===== src/rtl/cpu_core.sv =====
// cpu_core: 16-bit-instruction, multi-cycle accumulator-free load/store core.
// Sequencing is FETCH -> EXEC -> (MEM) -> FETCH, with HALT as a terminal state
// that only reset leaves.
//
// Ports
//   clock, reset            : single clock, synchronous active-high reset
//   imem_req/imem_addr      : instruction fetch request, address = PC
//   imem_valid/imem_rdata   : fetch completion and instruction word
//   dmem_req/dmem_we        : data access request, 1 = store / 0 = load
//   dmem_addr/dmem_wdata    : zero-extended a8 and store data R[rd]
//   dmem_valid/dmem_rdata   : access completion and load data
//   retired                 : one-cycle pulse per completed instruction
//   halted                  : high while in HALT
module cpu_core #(
  parameter int DATA_W = 16,
  parameter int ADDR_W = 12
) (
  input  logic              clock,
  input  logic              reset,
  output logic              imem_req,
  output logic [ADDR_W-1:0] imem_addr,
  input  logic              imem_valid,
  input  logic [15:0]       imem_rdata,
  output logic              dmem_req,
  output logic              dmem_we,
  output logic [ADDR_W-1:0] dmem_addr,
  output logic [DATA_W-1:0] dmem_wdata,
  input  logic              dmem_valid,
  input  logic [DATA_W-1:0] dmem_rdata,
  output logic              retired,
  output logic              halted
);

  typedef enum logic [1:0] {FETCH, EXEC, MEM, HALT} state_t;

  typedef enum logic [3:0] {
    OP_NOP  = 4'h0, OP_ADD  = 4'h1, OP_ADDI = 4'h2, OP_AND  = 4'h3,
    OP_ANDI = 4'h4, OP_LD   = 4'h5, OP_ST   = 4'h6, OP_CMP  = 4'h7,
    OP_JMP  = 4'h8, OP_JZ   = 4'h9, OP_JNZ  = 4'hA, OP_JC   = 4'hB,
    OP_JNC  = 4'hC, OP_RSVD = 4'hD, OP_RSVE = 4'hE, OP_HALT = 4'hF
  } op_t;

  state_t            state;
  logic [ADDR_W-1:0] pc;
  logic [DATA_W-1:0] regs [16];
  logic              zf;
  logic              cf;
  logic [15:0]       instr;

  op_t               op;
  logic [3:0]        rd;
  logic [DATA_W-1:0] rs_val;
  logic [DATA_W-1:0] rt_val;
  logic [DATA_W-1:0] imm_val;
  logic [DATA_W-1:0] alu_val;
  logic              wr_en;
  logic              taken;
  logic              is_mem;
  logic [ADDR_W-1:0] pc_inc;
  logic [ADDR_W-1:0] pc_jmp;

  // Decode and execute from the latched instruction.
  always_comb begin
    op      = op_t'(instr[15:12]);
    rd      = instr[11:8];
    rs_val  = regs[instr[7:4]];
    rt_val  = regs[instr[3:0]];
    // Signed size casts sign-extend imm4 / off12 (off12 truncates when ADDR_W < 12).
    imm_val = DATA_W'($signed(instr[3:0]));
    pc_inc  = pc + ADDR_W'(1);
    pc_jmp  = pc + ADDR_W'($signed(instr[11:0]));
    is_mem  = (op == OP_LD) || (op == OP_ST);
    alu_val = '0;
    wr_en   = 1'b0;
    taken   = 1'b0;
    case (op)
      OP_ADD:  begin alu_val = rs_val + rt_val;  wr_en = 1'b1; end
      OP_ADDI: begin alu_val = rs_val + imm_val; wr_en = 1'b1; end
      OP_AND:  begin alu_val = rs_val & rt_val;  wr_en = 1'b1; end
      OP_ANDI: begin alu_val = rs_val & imm_val; wr_en = 1'b1; end
      OP_JMP:  taken = 1'b1;
      OP_JZ:   taken = zf;
      OP_JNZ:  taken = ~zf;
      OP_JC:   taken = cf;
      OP_JNC:  taken = ~cf;
      default: ;
    endcase
  end

  // Handshake outputs follow the state directly so that a zero-wait response
  // completes in the request cycle; reset forces them low.
  always_comb begin
    imem_req   = !reset && (state == FETCH);
    imem_addr  = pc;
    dmem_req   = !reset && (state == MEM);
    dmem_we    = (op == OP_ST);
    dmem_addr  = ADDR_W'(instr[7:0]);
    dmem_wdata = regs[rd];
    halted     = !reset && (state == HALT);
    retired    = !reset && (((state == EXEC) && !is_mem) ||
                            ((state == MEM) && dmem_valid));
  end

  always_ff @(posedge clock) begin
    if (reset) begin
      state <= FETCH;
      pc    <= '0;
      zf    <= 1'b0;
      cf    <= 1'b0;
      instr <= '0;
      for (int unsigned i = 0; i < 16; i++) regs[i[3:0]] <= '0;
    end else begin
      case (state)
        FETCH: begin
          if (imem_valid) begin
            instr <= imem_rdata;
            state <= EXEC;
          end
        end
        EXEC: begin
          if (op == OP_HALT) begin
            state <= HALT;
          end else if (is_mem) begin
            state <= MEM;
          end else begin
            if (wr_en) regs[rd] <= alu_val;
            if (op == OP_CMP) begin
              zf <= (rs_val == rt_val);
              cf <= (rs_val < rt_val);
            end
            pc    <= taken ? pc_jmp : pc_inc;
            state <= FETCH;
          end
        end
        MEM: begin
          if (dmem_valid) begin
            if (op == OP_LD) regs[rd] <= dmem_rdata;
            pc    <= pc_inc;
            state <= FETCH;
          end
        end
        HALT: ;
        default: state <= FETCH;
      endcase
    end
  end

endmodule


===== config.mk =====
export PLATFORM = ihp-sg13g2
export DESIGN_NAME = cpu_core
export DESIGN_NICKNAME = d
export VERILOG_FILES = /design/src/rtl/cpu_core.sv
export SDC_FILE = /design/constraint.sdc
export NUM_CORES = 1
export LEC_CHECK = 0
export BUFFER_PORTS_ARGS = -buffer_cell sg13g2_buf_2
export CAP_MARGIN = 10
export CORE_ASPECT_RATIO = 0.7
export CORE_MARGIN = 25
export CORE_UTILIZATION = 40
export CTS_CLUSTER_SIZE = 6
export DETAILED_ROUTE_END_ITERATION = 7
export HOLD_SLACK_MARGIN = 0.12
export PLACE_DENSITY_LB_ADDON = 0.3
export SKIP_LAST_GASP = 1
export SLEW_MARGIN = 5
export SYNTH_ARGS = -nofsm -noshare
export SYNTH_HDL_FRONTEND = slang
export SYNTH_SLANG_ARGS = --single-unit
export TNS_END_PERCENT = 50

===== constraint.sdc =====
create_clock -name clock -period 3.67 [get_ports clock]
set_clock_uncertainty 0.05 [all_clocks]
set_input_delay 0.734 -clock clock [delete_from_list [all_inputs] [get_ports clock]]
set_output_delay 0.734 -clock clock [all_outputs]
set_load 0.1 [all_outputs]

==> flow_results.org <==
** CTS
- Clock-pin transition on the worst setup and hold timing paths :: 0.02 ns
- The clock tree synthesis step divided the H-tree into 3 levels.
- Number of sinks on the clock net :: 300
- Clock tree root buffer cell :: buf_16
- Once the clock tree was built, the resizer swapped 0 gates to a different size.
- Clock tree buffer depth :: 3
- The number of clock buffers added by TritonCTS is between 50 and 60.
- Worst-Skew Late Latency :: 0.29 ns
- Number of hold-repair buffers added at the cts stage :: 0
- Buffers added to address setup during post-CTS repair amount to 0.
- TritonCTS built the clock tree.

** Run status
- Status :: complete, no violations

** Pwr
- Switching part of the total power :: between 15 and 20%
- For this design the static power due to leakage is between 3 and 4 µW.
- Combinational share of power :: 8.2%
- Net switching power :: 1538 µW
- VDD sags by at most 6.719 mV.
- Internal Dissipation :: roughly 7400 µW
- Power density cells :: 199.2 mW/mm²
- Sequential cells account for 50.0% of the total power.
- Part of the power in the clock network :: between 40% and 50%

** Placement
- Routability-driven placement finished with a final weighted congestion of approximately 0.53.
- After legalization and detailed placement, the total HPWL measured just under 80000 µm.
- In this run the tool buffered the top-level ports with 76 buffer cells.

** Global routing
- Entering global routing, the biggest net connects 9 pins.
- For this run the aggregate overflow at the end of global routing stands at 0.
- The via count of the first global-routing pass was ~18000.
- The first global-routing pass estimated approximately 150000 µm of wire.
- Combined global-route utilization of all metal layers :: under 10%
- The initial antenna violation count was 0.

** Detailed routing
- Summed over all layers, the routed wires come to 100600 µm.
- Vias post-DR :: 18190
- Vias per inst :: 7.011
- Dividing the detail-routed wire length by the instance count gives just under 40 µm.
- Number of DRC markers in iteration 0 :: approximately 1200
- In the routed design, unresolved DRC markers number 0.
- First-pass detailed-route iteration total :: 5
- Detail Route Antenna Nets :: 0

** Synth
- The most common cell in the synthesized netlist is dfrbpq_1.
- Among all flip-flop cells after synthesis, the most frequent one is dfrbpq_1.
- Biggest area consumer among synthesized cells :: dfrbpq_1
- For this run, the register share of the synthesized area comes to ~37%.
- Count of mapped cells out of synthesis :: 2175
- Number of register bits inferred by synthesis :: 300
- Area of the mapped netlist :: approximately 0.04 mm²
- By count the netlist is led by dfrbpq_1 (300), o21ai_1 (234), buf_1 (232).
- Unique masters post-synth :: 38
- Yosys warnings :: 1
- Average footprint of a synthesized cell :: about 18 µm²
- Cell types with the largest area share after synthesis :: dfrbpq_1 (37%), mux4_1 (22%), nand3b_1 (6.9%)
- In this run the biggest area consumer among cell types represents a little under two fifths of the synthesized area.

** Setup path
- The worst register-to-register path ends at regs[10][15]$_SDFFCE_PN0P_.
- On the critical path the largest part of the delay comes from buffers and inverters.
- Library cell appearing most often on the critical path :: buf_1
- CP max-delay cell :: dfrbpq_1
- Buffers and inverters on the worst path :: 5
- Of all nets on the critical path, the largest fanout is 8.
- Worst reg-to-reg path cell count :: 14
- For flop-to-flop paths, the worst setup slack is around 0.20 ns.
- CP Class :: reg2reg
- Startpoint Class :: flip-flop
- At the worst endpoint, the required time is ~3.8 ns.
- Arrival time of data at the critical path endpoint :: 3.57 ns
- Critical path endpoint category :: flip-flop
- In this design, the stage delay of the slowest critical-path cell is roughly 0.37 ns.
- The critical path goes through buf_1 -> buf_1 -> buf_1 -> mux4_1 -> mux4_1 -> a21oi_1 -> o21ai_1 -> or3_1 -> a221oi_1 -> nor4_1 -> buf_2 -> buf_1 -> nand3b_1 -> nand4_1.

** Timing
- Period minus WS final :: about 3.5 ns
- Setup repair after global routing left no endpoint under its margin.
- The number of max-slew violations in the final report is 0.
- In the finished design, the share of the clock period the worst path needs comes to a little over nine tenths.
- The final hold violation count came to 0.
- Total negative slack :: 0 ns
- The number of max-fanout violations in the final report was 0.
- Measured against its own limit, the worst slew margin works out to between 60 and 70%.
- Final Hold Slack :: between 0.2 and 0.3 ns
- Total setup violations reported at the end of the flow :: 0
- At the pin with the least slew margin, the transition time is around 0.80 ns.
- Timing would allow up to around 0.29 GHz.

** Floorplanning
- Num rows :: 69
- Chip width :: about 430 µm
- Num ports :: 81
- The die covers approximately 0.13 mm².
- Tapcell count :: 0
- Height of the die :: between 300 and 400 µm
- In this run the standard cell core region covers about 0.1 mm².
- Initial core utilization :: about 41%

** Layout
- Ratio of cells with drive above 1 in the final layout :: between 7 and 8%
- Fin nets :: between 2000 and 3000
- Number of antenna diodes :: 0
- Relative to the synthesized area, the layout overhead comes to 13.09%.
- Counting the fill cells in the layout gives roughly 5700.

** Hold path
- Hold_sp :: regs[10][10]$_SDFFCE_PN0P_
- Counting instances, the worst hold path has a depth of 2.
- The path with the worst hold slack has its endpoint at regs[10][10]$_SDFFCE_PN0P_.
- In this run the worst hold path is classified as reg2reg.

** Job
- Number of violations of the max-capacitance limit :: 0
## sequential cells by signal (all words and copies together), names as in the netlist, named ones only
signal     count
state          2
regs         256
zf             1
cf             1
imem_addr     12
instr         16
## worst max path at each step
stage | depth (start not counted) | to | startpoint | slack [ns]
after CTS | 14 | regs[3][15]$_SDFFCE_PN0P_ | flip-flop | 0.30
after floorplan | 12 | regs[15][11]$_SDFFCE_PN0P_ | reset | 0.71
after global placement | 15 | regs[7][15]$_SDFFCE_PN0P_ | flip-flop | 0.42
after detailed placement | 14 | regs[3][15]$_SDFFCE_PN0P_ | flip-flop | 0.32
after global routing | 15 | regs[13][12]$_SDFFCE_PN0P_ | flip-flop | 0.11
final | 14 | regs[10][15]$_SDFFCE_PN0P_ | flip-flop | 0.20
## cell families (layout without fill, tap and decap cells)
logic type | after synthesis | after routing | synth area share, %
AO/OA/AOI/OAI | 369 | 369 | 8.949
AND/OR/NAND/NOR | 787 | 787 | 19.32
XOR/XNOR | 48 | 48 | 1.750
other | 2 | 304 | 0.03646
flip-flops | 300 | 300 | 36.91
multiplexers | 298 | 298 | 24.91
buffers and inverters | 371 | 488 | 8.121
## power by group through the flow
stage          registers [µW]  clock network (µW)  logic (µW)
2_1_floorplan            4510                   0         613
3_3_place_gp             4520                   0         715
3_5_place_dp             4520                   0         721
4_1_cts                  4490                3770         722
5_1_grt                  4490                3910         768
6_report                 4490                3750         734
## final cells by class
type,count,area (µm²),share of cell area (%)
Multi-Input combinational cell,1502,21870,48.57
Sequential cell,300,14700,32.64
Timing Repair Buffer,362,2965,6.584
Inverter,61,341.1,0.7575
Clock buffer,65,2948,6.548
Tie cell,304,2206,4.900
## layout by cell type (no fill, tap or decap), drive strengths merged, types with 59 or more instances in the layout
| cell | instances |
|---|---|
| a21oi | 84 |
| buf | 427 |
| dfrbpq | 300 |
| inv | 61 |
| mux2 | 72 |
| mux4 | 226 |
| nand2 | 147 |
| nand2b | 59 |
| nand3b | 217 |
| nor2 | 97 |
| nor2b | 61 |
| o21ai | 234 |
| tiehi | 300 |
## tightest hold or removal path, cell delays in order, from the launching register on
cell	delay, ns
dfrbpq_1	0.19
nand3b_1	0.06
o21ai_1	0.04
## per-stage QoR
step,util (%),area (µm²),power [µW],cells,worst slack (ns)
6_report,45.88,45030,8971,2594,0.2016
4_1_cts,45.88,45030,8976,2594,0.3018
2_1_floorplan,-,42010,5119,2477,0.7120
5_1_grt,45.88,45030,9162,2594,0.1053
3_5_place_dp,42.87,42080,5241,2529,0.3181
3_3_place_gp,42.87,42080,5234,2529,0.4190
## layer usage
metal   routed length [µm]  track usage (%)  vias to the layer above
Metal4                3034           0.1880                        7
Metal5                  64                0                        -
Metal3               50550            17.44                      537
Metal2               46950            20.74                     8742
Metal1                   -                -                     8900
Note: power is estimated with default switching activity, not from simulation.
